[src/rtl/video_rx_pkg.sv]
// Shared state encoding, default widths and timing-record layout for the
// video timing receiver.
package video_rx_pkg;

  typedef enum logic [1:0] {IDLE, ARMED, RUN} rx_state_t;

  localparam int DEF_CNT_BITS    = 12;
  localparam int DEF_SUM_BITS    = 32;
  localparam int DEF_LOCK_FRAMES = 2;

  // Timing record: six CNT_BITS fields, packed as [NUM_TIMING-1:0][CNT_BITS-1:0].
  localparam int NUM_TIMING = 6;
  localparam int T_HTOTAL   = 0;
  localparam int T_HACTIVE  = 1;
  localparam int T_HSYNC    = 2;
  localparam int T_VTOTAL   = 3;
  localparam int T_VACTIVE  = 4;
  localparam int T_VSYNC    = 5;

endpackage

[src/rtl/video_timing_rx_sat_counter.sv]
// Saturating up-counter; a clear restarts the count and lets the current
// clock's increment land in the new interval.
module sat_counter
  import video_rx_pkg::*;
#(
  parameter int CNT_BITS = DEF_CNT_BITS
) (
  input  logic                clk,
  input  logic                resetn,
  input  logic                clr,
  input  logic                inc,
  output logic [CNT_BITS-1:0] value,
  output logic                sat
);

  assign sat = &value;

  always_ff @(posedge clk or negedge resetn) begin
    if (!resetn) begin
      value <= '0;
    end else if (clr) begin
      value <= CNT_BITS'(inc);
    end else if (inc && !sat) begin
      value <= value + CNT_BITS'(1);
    end
  end

endmodule

[src/rtl/video_timing_rx.sv]
// Measures line/frame timing and a per-frame colour checksum of an incoming
// DE/HSYNC/VSYNC video stream and reports lock on repeated identical frames.
module video_timing_rx
  import video_rx_pkg::*;
#(
  parameter int CNT_BITS    = DEF_CNT_BITS,
  parameter int COLOR_BITS  = 36,
  parameter int SUM_BITS    = DEF_SUM_BITS,
  parameter int LOCK_FRAMES = DEF_LOCK_FRAMES
) (
  input  logic                  clk,
  input  logic                  resetn,
  input  logic                  video_de,
  input  logic                  video_hsyncn,
  input  logic                  video_vsyncn,
  input  logic [COLOR_BITS-1:0] video_color,
  output logic [CNT_BITS-1:0]   h_total,
  output logic [CNT_BITS-1:0]   h_active,
  output logic [CNT_BITS-1:0]   h_sync,
  output logic [CNT_BITS-1:0]   v_total,
  output logic [CNT_BITS-1:0]   v_active,
  output logic [CNT_BITS-1:0]   v_sync,
  output logic [SUM_BITS-1:0]   frame_sum,
  output logic                  meas_valid,
  output logic                  locked,
  output logic                  overflow,
  output logic [15:0]           frame_count
);

  localparam int ACC_BITS = (SUM_BITS > COLOR_BITS) ? SUM_BITS : COLOR_BITS;
  localparam int MC_BITS  = $clog2(LOCK_FRAMES + 1);

  typedef logic [NUM_TIMING-1:0][CNT_BITS-1:0] timing_t;

  function automatic logic [CNT_BITS-1:0] sat_inc(input logic [CNT_BITS-1:0] v,
                                                  input logic en);
    return (en && !(&v)) ? v + CNT_BITS'(1) : v;
  endfunction

  logic                  r_de, r_hsyncn, r_vsyncn, p_hsyncn, p_vsyncn;
  logic [COLOR_BITS-1:0] r_color;
  logic                  line_start, frame_start, line_de;
  logic [CNT_BITS-1:0]   hcnt, decnt, hscnt, vcnt, vacnt, vscnt;
  logic [5:0]            sat;
  logic [CNT_BITS-1:0]   lt_total, lt_active, lt_sync;
  timing_t               meas_nxt, pub;
  logic [SUM_BITS-1:0]   sum_acc, sum_nxt;
  logic [ACC_BITS-1:0]   sum_wide;
  logic                  ovf, ovf_now, publish, match;
  logic [MC_BITS-1:0]    matchcnt, mc_nxt;
  rx_state_t             state, state_nxt;

  always_ff @(posedge clk or negedge resetn) begin
    if (!resetn) begin
      r_de     <= 1'b0;
      r_hsyncn <= 1'b0;
      r_vsyncn <= 1'b0;
      p_hsyncn <= 1'b0;
      p_vsyncn <= 1'b0;
      r_color  <= '0;
    end else begin
      r_de     <= video_de;
      r_hsyncn <= video_hsyncn;
      r_vsyncn <= video_vsyncn;
      p_hsyncn <= r_hsyncn;
      p_vsyncn <= r_vsyncn;
      r_color  <= video_color;
    end
  end

  assign line_start  = !r_hsyncn && p_hsyncn;
  assign frame_start = !r_vsyncn && p_vsyncn;
  assign line_de     = |decnt;

  // Frame counters mask the coincident line start: it closes into the ending frame.
  sat_counter #(.CNT_BITS(CNT_BITS)) u_hcnt (.clk(clk), .resetn(resetn),
    .clr(line_start), .inc(!line_start), .value(hcnt), .sat(sat[0]));
  sat_counter #(.CNT_BITS(CNT_BITS)) u_decnt (.clk(clk), .resetn(resetn),
    .clr(line_start), .inc(r_de), .value(decnt), .sat(sat[1]));
  sat_counter #(.CNT_BITS(CNT_BITS)) u_hscnt (.clk(clk), .resetn(resetn),
    .clr(line_start), .inc(!r_hsyncn), .value(hscnt), .sat(sat[2]));
  sat_counter #(.CNT_BITS(CNT_BITS)) u_vcnt (.clk(clk), .resetn(resetn),
    .clr(frame_start), .inc(line_start && !frame_start), .value(vcnt), .sat(sat[3]));
  sat_counter #(.CNT_BITS(CNT_BITS)) u_vacnt (.clk(clk), .resetn(resetn),
    .clr(frame_start), .inc(line_start && line_de && !frame_start),
    .value(vacnt), .sat(sat[4]));
  sat_counter #(.CNT_BITS(CNT_BITS)) u_vscnt (.clk(clk), .resetn(resetn),
    .clr(frame_start), .inc(line_start && !r_vsyncn && !frame_start),
    .value(vscnt), .sat(sat[5]));

  always_comb begin
    meas_nxt            = '0;
    meas_nxt[T_HTOTAL]  = line_start ? sat_inc(hcnt, 1'b1) : lt_total;
    meas_nxt[T_HACTIVE] = (line_start && line_de) ? decnt : lt_active;
    meas_nxt[T_HSYNC]   = line_start ? hscnt : lt_sync;
    meas_nxt[T_VTOTAL]  = sat_inc(vcnt, line_start);
    meas_nxt[T_VACTIVE] = sat_inc(vacnt, line_start && line_de);
    meas_nxt[T_VSYNC]   = sat_inc(vscnt, line_start && !r_vsyncn);
  end

  assign sum_wide = ACC_BITS'(sum_acc) + ACC_BITS'(r_color);
  assign sum_nxt  = r_de ? sum_wide[SUM_BITS-1:0] : sum_acc;
  assign ovf_now  = ovf || (|sat);

  always_ff @(posedge clk or negedge resetn) begin
    if (!resetn) begin
      lt_total  <= '0;
      lt_active <= '0;
      lt_sync   <= '0;
      sum_acc   <= '0;
      ovf       <= 1'b0;
    end else begin
      lt_total  <= meas_nxt[T_HTOTAL];
      lt_active <= meas_nxt[T_HACTIVE];
      lt_sync   <= meas_nxt[T_HSYNC];
      sum_acc   <= frame_start ? '0 : sum_nxt;
      ovf       <= frame_start ? 1'b0 : ovf_now;
    end
  end

  always_ff @(posedge clk or negedge resetn) begin
    if (!resetn) state <= IDLE;
    else         state <= state_nxt;
  end

  always_comb begin
    state_nxt = state;
    publish   = 1'b0;
    case (state)
      IDLE:    if (frame_start) state_nxt = ARMED;
      ARMED:   if (frame_start) begin
                 publish   = 1'b1;
                 state_nxt = RUN;
               end
      RUN:     publish = frame_start;
      default: state_nxt = IDLE;
    endcase
  end

  // The first publish after IDLE has no valid previous set to compare against.
  assign match  = (state == RUN) && (meas_nxt == pub) && !ovf_now;
  assign mc_nxt = !match ? '0 :
                  (matchcnt == MC_BITS'(LOCK_FRAMES)) ? matchcnt : matchcnt + MC_BITS'(1);

  always_ff @(posedge clk or negedge resetn) begin
    if (!resetn) begin
      pub         <= '0;
      frame_sum   <= '0;
      meas_valid  <= 1'b0;
      overflow    <= 1'b0;
      frame_count <= '0;
      matchcnt    <= '0;
    end else begin
      meas_valid <= publish;
      if (publish) begin
        pub         <= meas_nxt;
        frame_sum   <= sum_nxt;
        overflow    <= ovf_now;
        frame_count <= frame_count + 16'd1;
        matchcnt    <= mc_nxt;
      end
    end
  end

  assign locked   = (matchcnt == MC_BITS'(LOCK_FRAMES));
  assign h_total  = pub[T_HTOTAL];
  assign h_active = pub[T_HACTIVE];
  assign h_sync   = pub[T_HSYNC];
  assign v_total  = pub[T_VTOTAL];
  assign v_active = pub[T_VACTIVE];
  assign v_sync   = pub[T_VSYNC];

endmodule

[config.mk]
export PLATFORM = asap7
export DESIGN_NAME = video_timing_rx
export DESIGN_NICKNAME = d
export VERILOG_FILES = /design/src/rtl/video_rx_pkg.sv /design/src/rtl/video_timing_rx_sat_counter.sv /design/src/rtl/video_timing_rx.sv
export SDC_FILE = /design/constraint.sdc
export NUM_CORES = 1
export LEC_CHECK = 0
export BUFFER_PORTS_ARGS = -buffer_cell BUFx4_ASAP7_75t_R
export CAP_MARGIN = 15
export CORE_ASPECT_RATIO = 1.75
export CORE_MARGIN = 1.5
export CORE_UTILIZATION = 66
export CORNER = TC
export CTS_CLUSTER_SIZE = 12
export DETAILED_ROUTE_END_ITERATION = 16
export PLACE_DENSITY = 0.88
export SLEW_MARGIN = 10
export SYNTH_ARGS = -nofsm -noshare
export SYNTH_HDL_FRONTEND = slang
export SYNTH_SLANG_ARGS = --single-unit
[constraint.sdc]
# times in ps, capacitances in fF
create_clock -name clk -period 630 [get_ports clk]
set_clock_uncertainty 5 [all_clocks]
set_input_delay 31.5 -clock clk [delete_from_list [all_inputs] [get_ports clk]]
set_output_delay 31.5 -clock clk [all_outputs]
set_load 5 [all_outputs]
==> results of run 1 <==
[power breakdown]
part | total (uW) | switching (uW) | internal, uW
Sequential | 782 | 150 | 632
Combinational | 1220 | 613 | 610
Clock | 512 | 213 | 298
[worst paths after layout]
| check | start | end | slack [ps] | cells past startpoint |
|---|---|---|---|---|
| max | r_hsyncn | matchcnt[0] | 105 | 10 |
| max in group asynchronous | resetn | sum_acc[27] | 468 | 6 |
| max reg2reg | r_hsyncn | matchcnt[0] | 105 | 10 |
| min in group asynchronous | resetn | lt_total[9] | 9 | 5 |
| min reg2reg | lt_sync[6] | lt_sync[6] | 54 | 1 |
| min | video_color[5] | r_color[5] | 6 | 5 |
[critical path: cells and delay by family, from the launching register on]
family          cells  cell delay [ps]
simple gates        5              208
flops               1               87
compound gates      1               18
buf+inv             2              101
xor+xnor            2               69
[registers in the layout, summed over array words and instances, names as in the netlist, 2 cells and up]
name / flops
matchcnt: 2
u_vscnt.value: 12
h_total: 12
sum_acc: 32
lt_total: 12
h_sync: 12
u_vcnt.value: 12
v_total: 12
u_vacnt.value: 12
v_sync: 12
u_hscnt.value: 12
frame_count: 16
h_active: 12
lt_active: 12
u_decnt.value: 12
v_active: 12
r_color: 32
lt_sync: 12
state: 2
frame_sum: 32
u_hcnt.value: 12
[synthesized netlist by cell type, types with 53 or more instances]
cell type / n / share of area, %
AND2x2: 144 / 4.7
AND3x1: 71 / 2.3
AO21x1: 137 / 4.5
BUFx2: 81 / 2.2
DFFASRHQNx1: 304 / 43
INVx1: 209 / 3.4
NAND2x1: 63 / 2.1
NOR2x1: 114 / 3.8
OA21x2: 79 / 3.0
OR2x2: 59 / 1.9
OR3x1: 85 / 2.8
OR4x1: 53 / 2.0
XNOR2x2: 94 / 5.7
[layout by cell type (no fill, tap or decap), drive strengths merged, types with 3 or more instances in the layout]
master / Yosys / routed
BUF: 91 / 357
DFFASRHQN: 304 / 304
TIEHI: 1 / 304
INV: 209 / 209
AND2: 145 / 145
AO21: 138 / 138
NOR2: 114 / 114
XNOR2: 95 / 95
OR3: 86 / 86
OA21: 79 / 79
AND3: 71 / 71
NAND2: 63 / 63
OR2: 60 / 60
OR4: 54 / 54
XOR2: 51 / 51
OAI21: 40 / 40
MAJ: 33 / 33
AND4: 32 / 32
AND5: 26 / 26
AOI21: 23 / 23
OA211: 18 / 18
AOI211: 17 / 17
OR5: 16 / 16
NOR3: 13 / 13
OA31: 10 / 10
AO31: 7 / 7
AO221: 7 / 7
AOI22: 6 / 6
NAND3: 6 / 6
OA22: 6 / 6
AO211: 5 / 5
AOI221: 3 / 3
[final cells by class]
type / count / area, um^2
clock buffer: 29 / 8.86
fill: 1687 / 79.7
tie: 304 / 13.3
inverter: 209 / 9.19
sequential: 304 / 115
multi-input combinational: 1232 / 134
tap: 194 / 5.66
clock inverter: 1 / 0.321
timing repair buffer: 328 / 29.7
[cells by family after synthesis]
logic type / after synthesis / share of synthesized area (%)
AO/OA/AOI/OAI: 366 / 15.9
XOR/XNOR: 146 / 8.82
adder cells (fa/ha/maj): 34 / 1.71
buffers and inverters: 300 / 6.09
flip-flops: 304 / 43.4
other: 1 / 0.0165
AND/OR/NAND/NOR: 686 / 24.1
[per-layer routing]
layer | GRT usage, % | vias to the layer above | part of all wire [%] | routed length, um
M1 | - | 7017 | - | -
M2 | 28.0 | 10800 | 28 | 1780
M3 | 32.7 | 1581 | 56 | 3550
M4 | 2.74 | 182 | 12 | 744
M5 | 2.96 | 0 | 3.4 | 215
M6 | 0 | 0 | 0 | 0
M7 | 0 | - | 0 | 0
[metrics by stage]
step | area [um^2] | instances
2_1_floorplan | 279 | 2140
5_1_grt | 316 | 2601
6_report | 316 | 2601
3_5_place_dp | 296 | 2421
4_1_cts | 316 | 2600
3_3_place_gp | 296 | 2421
==> results_tabular.tex, run 1 <==
\begin{tabular}{lr}
\hline
Metric & Value \\
\hline
\multicolumn{2}{l}{\textbf{Outcome}} \\
\quad Status & finished, final reports clean \\
\multicolumn{2}{l}{\textbf{Power}} \\
\quad Power Density & 7960 nW/um\^{}2 \\
\quad Cell leakage power & 0.235 uW \\
\quad Total power of the final layout & 2520 uW \\
\quad Worst supply voltage drop on vdd & 0.00477 V \\
\multicolumn{2}{l}{\textbf{Place}} \\
\quad Setup Slack @ Placement & 118 ps \\
\quad Total half-perimeter wirelength after legalization and detailed placement & 4180 um \\
\quad Number of input and output port buffers inserted & 159 \\
\quad Placer Congestion & 0.604 \\
\multicolumn{2}{l}{\textbf{STA}} \\
\quad Final number of hold-violating endpoints & 0 \\
\quad Sum of negative setup slack & 0 ps \\
\quad Time the final worst path needs with I/O delays and setup & 525 ps \\
\quad Headroom to the max-slew limit & 32.3\% \\
\quad Final-report setup violation count & 0 \\
\quad Worst Max-Slew Pin Slew & 217 ps \\
\quad Post-route fraction of the period consumed by the critical path & 83.3\% \\
\quad Unrepaired setup endpoints after global routing & false \\
\quad Maximum clock frequency & 1910 MHz \\
\quad Max Transition Viols Final & 0 \\
\quad Post-Route Hold Slack & 6.34 ps \\
\quad Setup slack of the critical path after layout & 105 ps \\
\multicolumn{2}{l}{\textbf{Synthesis}} \\
\quad Count of yosys warnings during synthesis & 1 \\
\quad Sequential area share after synthesis & 43.4\% \\
\quad Syn avg cell area & 0.145 um\^{}2 \\
\quad Post-synthesis instance area & 266 um\^{}2 \\
\quad Most used flip-flop cell after synthesis & DFFASRHQNx1 \\
\quad Number of flip-flops and latches in the synthesized netlist & 304 \\
\quad Syn Inst Count & 1837 \\
\quad Number of distinct standard cells referenced by the synthesized netlist & 48 \\
\quad Proportion of register bits with asynchronous set or reset after synthesis & 100\% \\
\multicolumn{2}{l}{\textbf{Route}} \\
\quad Residual DRC & 0 \\
\quad Wire length per cell after detailed routing & 2.42 um \\
\quad DR vias & 19600 \\
\quad Routed Antenna Nets & 0 \\
\quad Initial detailed-routing violation count & 443 \\
\quad DR vias/cell & 7.53 \\
\quad Total wire length & 6290 um \\
\quad Detailed Routing Iterations Pass 1 & 4 \\
\multicolumn{2}{l}{\textbf{CTS}} \\
\quad Maximum number of buffers from clock root to sink & 3 \\
\quad Clock-pin transition on the worst setup and hold timing paths & 13 ps \\
\quad Total clock buffers created by CTS & 29 \\
\quad Number of H-tree branching levels & 1 \\
\quad Clock latency of the later-clocked register in the worst-skew pair & 98 ps \\
\quad Clk sinks & 304 \\
\quad Root Buffer Master & BUFx8 \\
\quad Number of buffers added for setup after CTS & 0 \\
\quad Number of buffers inserted by hold repair at cts & 149 \\
\quad Clock tree from TritonCTS & done \\
\multicolumn{2}{l}{\textbf{Critical path}} \\
\quad Longest individual stage delay on the worst path & 87 ps \\
\quad Nature of the critical path endpoint & flip-flop \\
\quad Worst-path fanout max & 16 \\
\quad Type of origin of the critical path & flip-flop \\
\quad Arrival time reported for the critical path endpoint & 591 ps \\
\quad Cell repeated most along the worst path & AND4x1 \\
\quad Max stage delay cell, worst path & DFFASRHQNx1 \\
\quad Critical Path, Cell by Cell & INVx1 > BUFx3 > OR3x1 > OR4x1 > XOR2x2 > XNOR2x2 > AND4x1 > AND5x1 > AND4x1 > AO21x2 \\
\quad Worst setup path category & reg2reg \\
\quad Data required time at the worst endpoint & 697 ps \\
\multicolumn{2}{l}{\textbf{Die}} \\
\quad Count of standard-cell rows & 97 \\
\quad Starting density of the core & 67.1\% \\
\quad Area inside the core boundary & 396 um\^{}2 \\
\quad Die boundary width & 18.2 um \\
\quad Die ar. & 536 um\^{}2 \\
\quad Ports placed on the boundary & 164 \\
\quad Floorplan die height & 29.5 um \\
\multicolumn{2}{l}{\textbf{GRT}} \\
\quad Overall routing resource usage & 13.8\% \\
\quad Largest net degree at the start of global routing & 170 \\
\quad Vias in the first global route & 18100 \\
\quad Grt total ovfl & 0 \\
\quad First-pass GRT wire length & 9610 um \\
\multicolumn{2}{l}{\textbf{Cells and area}} \\
\quad Area growth from synthesis to final layout & 19.1\% \\
\quad Fraction of layout cells with a size suffix above 1 & 36.4\% \\
\quad Final-stage net count & 2450 \\
\quad Utilization after layout & 79.9\% \\
\quad Antenna diodes & 0 \\
\multicolumn{2}{l}{\textbf{Min path}} \\
\quad Min-delay worst type & in2reg \\
\multicolumn{2}{l}{\textbf{Run}} \\
\quad Max-cap violations & 0 \\
\hline
\end{tabular}
No activity file was read; power rests on OpenSTA's default activity.
==> inputs of run 2 (changes only) <==
--- a/config.mk
+++ b/config.mk
@@ -5,15 +5,16 @@
 export SDC_FILE = /design/constraint.sdc
 export NUM_CORES = 1
 export LEC_CHECK = 0
+export ABC_AREA = 1
 export BUFFER_PORTS_ARGS = -buffer_cell BUFx4_ASAP7_75t_R
 export CAP_MARGIN = 15
 export CORE_ASPECT_RATIO = 1.75
 export CORE_MARGIN = 1.5
-export CORE_UTILIZATION = 66
+export CORE_UTILIZATION = 62
 export CORNER = TC
 export CTS_CLUSTER_SIZE = 12
 export DETAILED_ROUTE_END_ITERATION = 16
-export PLACE_DENSITY = 0.88
+export PLACE_DENSITY = 0.83
 export SLEW_MARGIN = 10
 export SYNTH_ARGS = -nofsm -noshare
 export SYNTH_HDL_FRONTEND = slang
==> constraint.sdc (replaced) <==
# times in ps, capacitances in fF
create_clock -name clk -period 520 [get_ports clk]
set_clock_uncertainty 5 [all_clocks]
set_input_delay 26 -clock clk [delete_from_list [all_inputs] [get_ports clk]]
set_output_delay 26 -clock clk [all_outputs]
set_load 5 [all_outputs]
==> run 2 against run 1 <==
  * Cell area increased by 12%
  * Global-route usage fell by 1.0 points
  * Sequential share of layout area fell by 4.0 points
  * Critical path depth up 6
  * First-iteration DRC count grew 5.9%
  * Hold slack got worse by 2.7 ps
  * Largest cell class unchanged
  * Wire length increased by 7.0%
  * Utilization decreased by 5.7 points
==> results_tabular.tex, run 2 <==
\begin{tabular}{lr}
\hline
Metric & Value \\
\hline
\multicolumn{2}{l}{\textbf{Synthesis}} \\
\quad Sequential area share after synthesis & 38.5\% (-4.9 points) \\
\quad Number of flip-flops and latches in the synthesized netlist & 304 (unchanged) \\
\quad Count of yosys warnings during synthesis & 1 (unchanged) \\
\quad Synth top area share & 38.5\% (-4.9 points) \\
\quad Post-synthesis instance area & 300 um\^{}2 (+13\%) \\
\quad Count leader, synth & NOR2x1 \\
\quad Cells taking the most area after synthesis & DFFASRHQNx1 38\%, NOR2x1 12\%, NAND2x1 7.4\%, XOR2x2 5.6\%, INVx1 5.0\% \\
\quad Syn avg cell area & 0.131 um\^{}2 (-9.0\%) \\
\quad Number of distinct standard cells referenced by the synthesized netlist & 41 (-15\%) \\
\quad Proportion of register bits with asynchronous set or reset after synthesis & 100\% (unchanged) \\
\quad Dominant cell type by area after synthesis & DFFASRHQNx1 \\
\quad Most used flip-flop cell after synthesis & DFFASRHQNx1 \\
\quad Syn Inst Count & 2279 (+24\%) \\
\quad Most frequent cells after synthesis & 411 x NOR2x1, 341 x INVx1, 304 x DFFASRHQNx1 \\
\multicolumn{2}{l}{\textbf{STA}} \\
\quad Final-report setup violation count & 0 (unchanged) \\
\quad Worst Max-Slew Pin Slew & 235 ps (+18.1 ps) \\
\quad Post-route fraction of the period consumed by the critical path & 97.3\% (+14 points) \\
\quad Setup slack of the critical path after layout & 14.2 ps (-91.3 ps) \\
\quad Time the final worst path needs with I/O delays and setup & 506 ps (-18.7 ps) \\
\quad Max Transition Viols Final & 0 (unchanged) \\
\quad Headroom to the max-slew limit & 26.6\% (-5.7 points) \\
\quad Final number of hold-violating endpoints & 0 (unchanged) \\
\quad Sum of negative setup slack & 0 ps (unchanged) \\
\quad Maximum clock frequency & 1980 MHz (+3.7\%) \\
\quad Unrepaired setup endpoints after global routing & false \\
\multicolumn{2}{l}{\textbf{Critical path}} \\
\quad Arrival time reported for the critical path endpoint & 576 ps (-15 ps) \\
\quad Nature of the critical path endpoint & flip-flop \\
\quad Data required time at the worst endpoint & 590 ps (-107 ps) \\
\quad Type of origin of the critical path & flip-flop \\
\quad Worst setup path category & reg2reg \\
\quad Worst-path fanout max & 22 (+6) \\
\multicolumn{2}{l}{\textbf{Place}} \\
\quad Number of input and output port buffers inserted & 159 (unchanged) \\
\quad Setup Slack @ Placement & 19.8 ps (-98.3 ps) \\
\quad Standard cell area after detailed placement & 332 um\^{}2 (+12\%) \\
\quad Placer Congestion & 0.592 (-1.9\%) \\
\quad Total half-perimeter wirelength after legalization and detailed placement & 4880 um (+17\%) \\
\multicolumn{2}{l}{\textbf{Power}} \\
\quad Proportion of total power due to net switching & 42.6\% (+3.8 points) \\
\quad Net switching component of the power & 1310 uW (+34\%) \\
\quad Worst supply voltage drop on vdd & 0.00518 V (+8.5\%) \\
\quad Power Density & 8680 nW/um\^{}2 (+9.1\%) \\
\quad Combinational power share & 51.8\% (+3.2 points) \\
\quad Power share of the sequential group & 28.0\% (-3.1 points) \\
\quad Internal power & 1770 uW (+15\%) \\
\quad Clock power share & 20.2\% (about the same) \\
\quad Cell leakage power & 0.264 uW (+13\%) \\
\multicolumn{2}{l}{\textbf{Die}} \\
\quad Die boundary width & 19.6 um (+8.0\%) \\
\quad Count of standard-cell rows & 107 (+10\%) \\
\quad Area inside the core boundary & 479 um\^{}2 (+21\%) \\
\quad Ports placed on the boundary & 164 (unchanged) \\
\quad Die ar. & 629 um\^{}2 (+17\%) \\
\quad Starting density of the core & 62.6\% (-4.5 points) \\
\quad Floorplan die height & 32.1 um (+8.6\%) \\
\multicolumn{2}{l}{\textbf{Min path}} \\
\quad Min-delay worst type & in2reg \\
\multicolumn{2}{l}{\textbf{Cells and area}} \\
\quad Registers with the most flip-flops & frame\_sum (32), r\_color (32), sum\_acc (32) \\
\quad Most frequent cells in the layout & 411 x NOR2x1, 339 x INVx1, 304 x DFFASRHQNx1, 304 x TIEHIx1, 253 x NAND2x1 \\
\quad Finished Cell Area & 355 um\^{}2 (+12\%) \\
\quad Fraction of layout cells with a size suffix above 1 & 23.9\% (-12 points) \\
\quad Final-stage net count & 2949 (+20\%) \\
\quad Leading cell type in the layout, fill and taps excluded & NOR2x1 \\
\quad Area growth from synthesis to final layout & 18.5\% \\
\quad Antenna diodes & 0 (unchanged) \\
\multicolumn{2}{l}{\textbf{Route}} \\
\quad Routed Antenna Nets & 0 (unchanged) \\
\quad Initial detailed-routing violation count & 469 (+5.9\%) \\
\quad DR vias & 21300 (+8.7\%) \\
\quad DR vias/cell & 6.82 (-9.4\%) \\
\quad Residual DRC & 0 (unchanged) \\
\quad Detailed Routing Iterations Pass 1 & 4 (unchanged) \\
\quad Total wire length & 6720 um (+7.0\%) \\
\quad Wire length per cell after detailed routing & 2.16 um (-11\%) \\
\multicolumn{2}{l}{\textbf{CTS}} \\
\quad Clock-pin transition on the worst setup and hold timing paths & 13 ps (about the same) \\
\quad Clk sinks & 304 (unchanged) \\
\quad Maximum number of buffers from clock root to sink & 3 (unchanged) \\
\quad Total clock buffers created by CTS & 29 (unchanged) \\
\quad Clock tree from TritonCTS & done \\
\quad Clock latency of the later-clocked register in the worst-skew pair & 99 ps (about the same) \\
\quad Root Buffer Master & BUFx8 \\
\quad Number of H-tree branching levels & 1 (unchanged) \\
\multicolumn{2}{l}{\textbf{Outcome}} \\
\quad Status & finished, final reports clean \\
\multicolumn{2}{l}{\textbf{GRT}} \\
\quad Overall routing resource usage & 12.8\% (-1.0 points) \\
\quad Vias in the first global route & 20400 (+13\%) \\
\quad Grt total ovfl & 0 (unchanged) \\
\quad Largest net degree at the start of global routing & 120 (-29\%) \\
\quad First-pass GRT wire length & 10500 um (+9.6\%) \\
\multicolumn{2}{l}{\textbf{Run}} \\
\quad Max-cap violations & 0 (unchanged) \\
\hline
\end{tabular}
==> run 2: what timing repair did <==
item	CTS	global route
setup buffers	0	1
hold buffers	177	0
setup endpoints to repair	0	2
hold endpoints to repair	154	0
==> run 2: kinds of logic after synthesis <==
group	count (synthesis)	share of synthesized area, %
compound gates	480	17.0
xor+xnor	122	6.54
fa+ha+maj	2	0.112
buf+inv	421	7.24
flops	304	38.5
other cells	1	0.0146
simple gates	949	30.6
==> run 2: final cells by class <==
class	count	area, um^2
clock inverter	1	0.321
clock buffer	29	8.86
tap	214	6.24
multi-input combinational	1553	163
fill	2291	124
tie	304	13.3
inverter	346	15.3
timing repair buffer	369	33.2
sequential	304	115
==> run 2: final timing paths <==
| path | startpoint | to | slack [ps] | cells after the start |
|---|---|---|---|---|
| max | p_hsyncn | matchcnt[0] | 14 | 16 |
| min | video_vsyncn | r_vsyncn | 4 | 5 |
| max reg2reg | p_hsyncn | matchcnt[0] | 14 | 16 |
| min reg2reg | r_vsyncn | p_vsyncn | 52 | 1 |
| max in group asynchronous | resetn | r_color[7] | 381 | 6 |
| min in group asynchronous | resetn | r_color[22] | 6 | 5 |
==> run 2: power by group through the flow <==
stage	registers (uW)	logic, uW	clock network [uW]
after floorplan	846	1290	0
after global placement	864	1540	0
after detailed placement	870	1560	0
after CTS	860	1580	624
after global routing	872	1660	647
final	863	1600	622
==> run 2: critical path, cell delays in order (launching register included) <==
cell,delay [ps]
DFFASRHQNx1,80
BUFx6f,37
NOR2x2,17
BUFx6f,27
BUFx6f,33
OAI21x1,45
NAND2x1,41
NAND3x1,27
NAND2x1,22
NOR2x1,14
NAND2x1,14
NOR2x1,15
NAND2x1,19
NOR3x1,18
NAND3x1,21
OAI21x1,13
OAI21x1,18
==> run 2: metal layers <==
layer | vias to the layer above | wire length [um] | GRT usage [%]
M1 | 8044 | - | -
M4 | 161 | 672 | 2.45
M7 | - | 0 | 0
M3 | 1283 | 3890 | 30.8
M6 | 0 | 0 | 0
M2 | 11800 | 1940 | 25.2
M5 | 0 | 218 | 2.85
==> run 2: per-stage QoR <==
stage | total power, uW | std cells | utilization [%] | hold WS (ps)
finish | 3080 | 3120 | 74.1 | 3.68
global route | 3180 | 3120 | 74.1 | 0.321
CTS | 3070 | 3118 | 74.0 | 0.169
detailed placement | 2430 | 2911 | 69.4 | 33.6
global placement | 2400 | 2911 | 69.4 | 33.5
floorplan | 2140 | 2582 | - | -0.163
==> inputs of run 3 (changes only) <==
--- a/config.mk
+++ b/config.mk
@@ -8,13 +8,14 @@
 export ABC_AREA = 1
 export BUFFER_PORTS_ARGS = -buffer_cell BUFx4_ASAP7_75t_R
 export CAP_MARGIN = 15
-export CORE_ASPECT_RATIO = 1.75
+export CORE_ASPECT_RATIO = 0.75
 export CORE_MARGIN = 1.5
-export CORE_UTILIZATION = 62
+export CORE_UTILIZATION = 66
 export CORNER = TC
 export CTS_CLUSTER_SIZE = 12
 export DETAILED_ROUTE_END_ITERATION = 16
-export PLACE_DENSITY = 0.83
+export PLACE_DENSITY = 0.88
+export RECOVER_POWER = 25
 export SLEW_MARGIN = 10
 export SYNTH_ARGS = -nofsm -noshare
 export SYNTH_HDL_FRONTEND = slang
==> constraint.sdc (replaced) <==
# times in ps, capacitances in fF
create_clock -name clk -period 619 [get_ports clk]
set_clock_uncertainty 5 [all_clocks]
set_input_delay 30.95 -clock clk [delete_from_list [all_inputs] [get_ports clk]]
set_output_delay 30.95 -clock clk [all_outputs]
set_load 5 [all_outputs]
==> run 3 against run 2 <==
  * The run now ends with capacitance limit, slew limit unresolved
  * Critical path depth unchanged
  * Utilization increased by 4.9 points
  * Non-clock buffer count is 16 lower
  * Combinational power is 16% lower
  * Wire length increased by 1.2%
  * Largest cell class unchanged
  * Highest routed layer unchanged
==> results_tabular.tex, run 3 (synthesized netlist as in run 2, its figures left out) <==
\begin{tabular}{lr}
\hline
Metric & Value \\
\hline
\multicolumn{2}{l}{\textbf{Outcome}} \\
\quad Status & complete, but fails checks \\
\quad Violations in the final reports & capacitance limit, slew limit \\
\multicolumn{2}{l}{\textbf{Cells and area}} \\
\quad Finished Cell Area & 351 um\^{}2 (-1.1\%) \\
\quad Most frequent cells in the layout & 411 x NOR2x1, 339 x INVx1, 304 x DFFASRHQNx1, 304 x TIEHIx1, 253 x NAND2x1 \\
\quad Final-stage net count & 2933 (-0.54\%) \\
\quad Leading cell type in the layout, fill and taps excluded & NOR2x1 \\
\quad Fraction of layout cells with a size suffix above 1 & 23.5\% (-0.39 points) \\
\quad Area growth from synthesis to final layout & 17.2\% \\
\quad Registers with the most flip-flops & frame\_sum (32), r\_color (32), sum\_acc (32) \\
\quad Antenna diodes & 0 (unchanged) \\
\multicolumn{2}{l}{\textbf{Min path}} \\
\quad Min-delay worst type & in2reg \\
\quad HP Start & video\_color[2] \\
\quad Count of cells along the worst hold path & 5 (unchanged) \\
\multicolumn{2}{l}{\textbf{Critical path}} \\
\quad Cell repeated most along the worst path & NAND2x1 \\
\quad Worst setup path category & reg2reg \\
\quad Number of buffer and inverter stages on the critical path & 0 (-3) \\
\quad Worst-path fanout max & 16 (-27\%) \\
\quad Data required time at the worst endpoint & 691 ps (+101 ps) \\
\quad Nature of the critical path endpoint & flip-flop \\
\quad Arrival time reported for the critical path endpoint & 626 ps (+50 ps) \\
\quad Critical Path, Cell by Cell & NAND2x2 > NOR2x2 > NAND2x1 > OAI21x1 > NOR2x2 > NAND2x2 > NAND2x1 > XOR2x2 > NOR2x1 > NAND2x1 > NOR2x1 > NAND2x1 > NOR3x1 > NAND3x1 > OAI21x1 > OAI21x1 \\
\quad Critical path depth in cells & 16 (unchanged) \\
\quad Startpoint of the most critical register-to-register path & u\_decnt.value[4] \\
\quad Cell type group with the largest total delay on the critical path & simple AND/OR/NAND/NOR gates \\
\quad Worst Setup SP & u\_decnt.value[4] \\
\quad Max stage delay cell, worst path & DFFASRHQNx1 \\
\quad Longest individual stage delay on the worst path & 90 ps (+10 ps) \\
\quad Cell count of the worst reg-to-reg path & 16 (unchanged) \\
\quad Type of origin of the critical path & flip-flop \\
\multicolumn{2}{l}{\textbf{GRT}} \\
\quad Vias in the first global route & 20300 (-0.77\%) \\
\quad Grt total ovfl & 0 (unchanged) \\
\quad Overall routing resource usage & 13.8\% (+1.0 points) \\
\quad Largest net degree at the start of global routing & 116 (-3.3\%) \\
\quad First-pass GRT wire length & 10700 um (+1.3\%) \\
\multicolumn{2}{l}{\textbf{Power}} \\
\quad Power Density & 7440 nW/um\^{}2 (-14\%) \\
\quad Cell leakage power & 0.262 uW (-0.91\%) \\
\quad Worst supply voltage drop on vdd & 0.00384 V (-26\%) \\
\multicolumn{2}{l}{\textbf{Die}} \\
\quad Die boundary width & 27.6 um (+41\%) \\
\quad Starting density of the core & 67.4\% (+4.9 points) \\
\quad Area inside the core boundary & 444 um\^{}2 (-7.2\%) \\
\quad Ports placed on the boundary & 164 (unchanged) \\
\quad Count of standard-cell rows & 67 (-37\%) \\
\quad Die ar. & 592 um\^{}2 (-5.9\%) \\
\quad Floorplan die height & 21.5 um (-33\%) \\
\multicolumn{2}{l}{\textbf{CTS}} \\
\quad Number of buffers added for setup after CTS & 0 (unchanged) \\
\quad Maximum number of buffers from clock root to sink & 3 (unchanged) \\
\quad Clock tree from TritonCTS & done \\
\quad Total clock buffers created by CTS & 29 (unchanged) \\
\quad Clock latency of the later-clocked register in the worst-skew pair & 103 ps (+4 ps) \\
\quad Root Buffer Master & BUFx8 \\
\quad Number of H-tree branching levels & 1 (unchanged) \\
\quad Number of buffers inserted by hold repair at cts & 176 (-0.56\%) \\
\quad Clk sinks & 304 (unchanged) \\
\quad Clock-pin transition on the worst setup and hold timing paths & 13 ps (about the same) \\
\multicolumn{2}{l}{\textbf{Run}} \\
\quad Max-cap violations & 2 (+2) \\
\multicolumn{2}{l}{\textbf{STA}} \\
\quad Worst Max-Slew Pin Slew & 517 ps (+282 ps) \\
\quad Max Transition Viols Final & 307 (+307) \\
\quad Post-Route Hold Slack & 6.63 ps (+2.95 ps) \\
\quad Unrepaired setup endpoints after global routing & false \\
\quad Post-route fraction of the period consumed by the critical path & 89.5\% (-7.8 points) \\
\quad Time the final worst path needs with I/O delays and setup & 554 ps (+48.0 ps) \\
\quad Headroom to the max-slew limit & -61.4\% (-88 points) \\
\quad Maximum clock frequency & 1810 MHz (-8.7\%) \\
\quad Sum of negative setup slack & 0 ps (unchanged) \\
\quad Final-report setup violation count & 0 (unchanged) \\
\quad Final number of hold-violating endpoints & 0 (unchanged) \\
\quad Setup slack of the critical path after layout & 65.2 ps (+51.0 ps) \\
\multicolumn{2}{l}{\textbf{Route}} \\
\quad DR vias/cell & 7.23 (+6.0\%) \\
\quad Initial detailed-routing violation count & 446 (-4.9\%) \\
\quad Routed Antenna Nets & 0 (unchanged) \\
\quad Residual DRC & 0 (unchanged) \\
\quad Detailed Routing Iterations Pass 1 & 4 (unchanged) \\
\quad Total wire length & 6800 um (+1.2\%) \\
\quad DR vias & 21900 (+2.8\%) \\
\quad Wire length per cell after detailed routing & 2.25 um (+4.3\%) \\
\multicolumn{2}{l}{\textbf{Place}} \\
\quad Placer Congestion & 0.592 (-0.14\%) \\
\quad Number of input and output port buffers inserted & 159 (unchanged) \\
\quad Setup Slack @ Placement & 71.7 ps (+51.9 ps) \\
\quad Standard cell area after detailed placement & 328 um\^{}2 (-1.2\%) \\
\quad Total half-perimeter wirelength after legalization and detailed placement & 4600 um (-5.7\%) \\
\hline
\end{tabular}
-- run 3: area by class of cell --
type,instances,area [um^2]
clock buffers,29,8.86
tie cells,304,13.3
well taps,134,3.91
fillers,1982,93.2
flip-flops and latches,304,115
repair buffers,353,31.3
multi-input cells,1553,163
inverters,346,15.3
clock inverters,2,0.758
-- run 3: worst paths after layout --
kind,slack [ps],endpoint
hold reg to reg,49,p_vsyncn
hold / removal,7,r_color[2]
max in group asynchronous,382,u_vacnt.value[9]
setup / recovery,65,matchcnt[0]
setup reg to reg,65,matchcnt[0]
min in group asynchronous,91,lt_sync[7]
-- run 3: power breakdown --
group	leakage, uW	switching [uW]	internal, uW
sequential	0.0483	117	610
combinational	0.199	777	576
clock	0.0146	228	308
total	0.262	1120	1490
-- run 3: metrics by stage --
stage                     cells  util (%)  power (uW)
after floorplan            2582         -        1790
after global placement     2816      73.9        2010
after detailed placement   2816      73.9        2030
after CTS                  3023      79.0        2580
after global routing       3025      79.0        2690
final                      3025      79.0        2620
-- run 3: worst min-delay path, cell delays in order --
cell and delay, ps:
BUFx2 15, BUFx2 18, BUFx2 18, BUFx4 24
BUFx2 19
-- run 3: metal layers --
metal / track usage (%) / wire length [um]
M2: 32.1 / 2170
M3: 29.5 / 3490
M4: 3.02 / 944
M5: 2.40 / 203
M6: 0 / 0
M7: 0 / 0
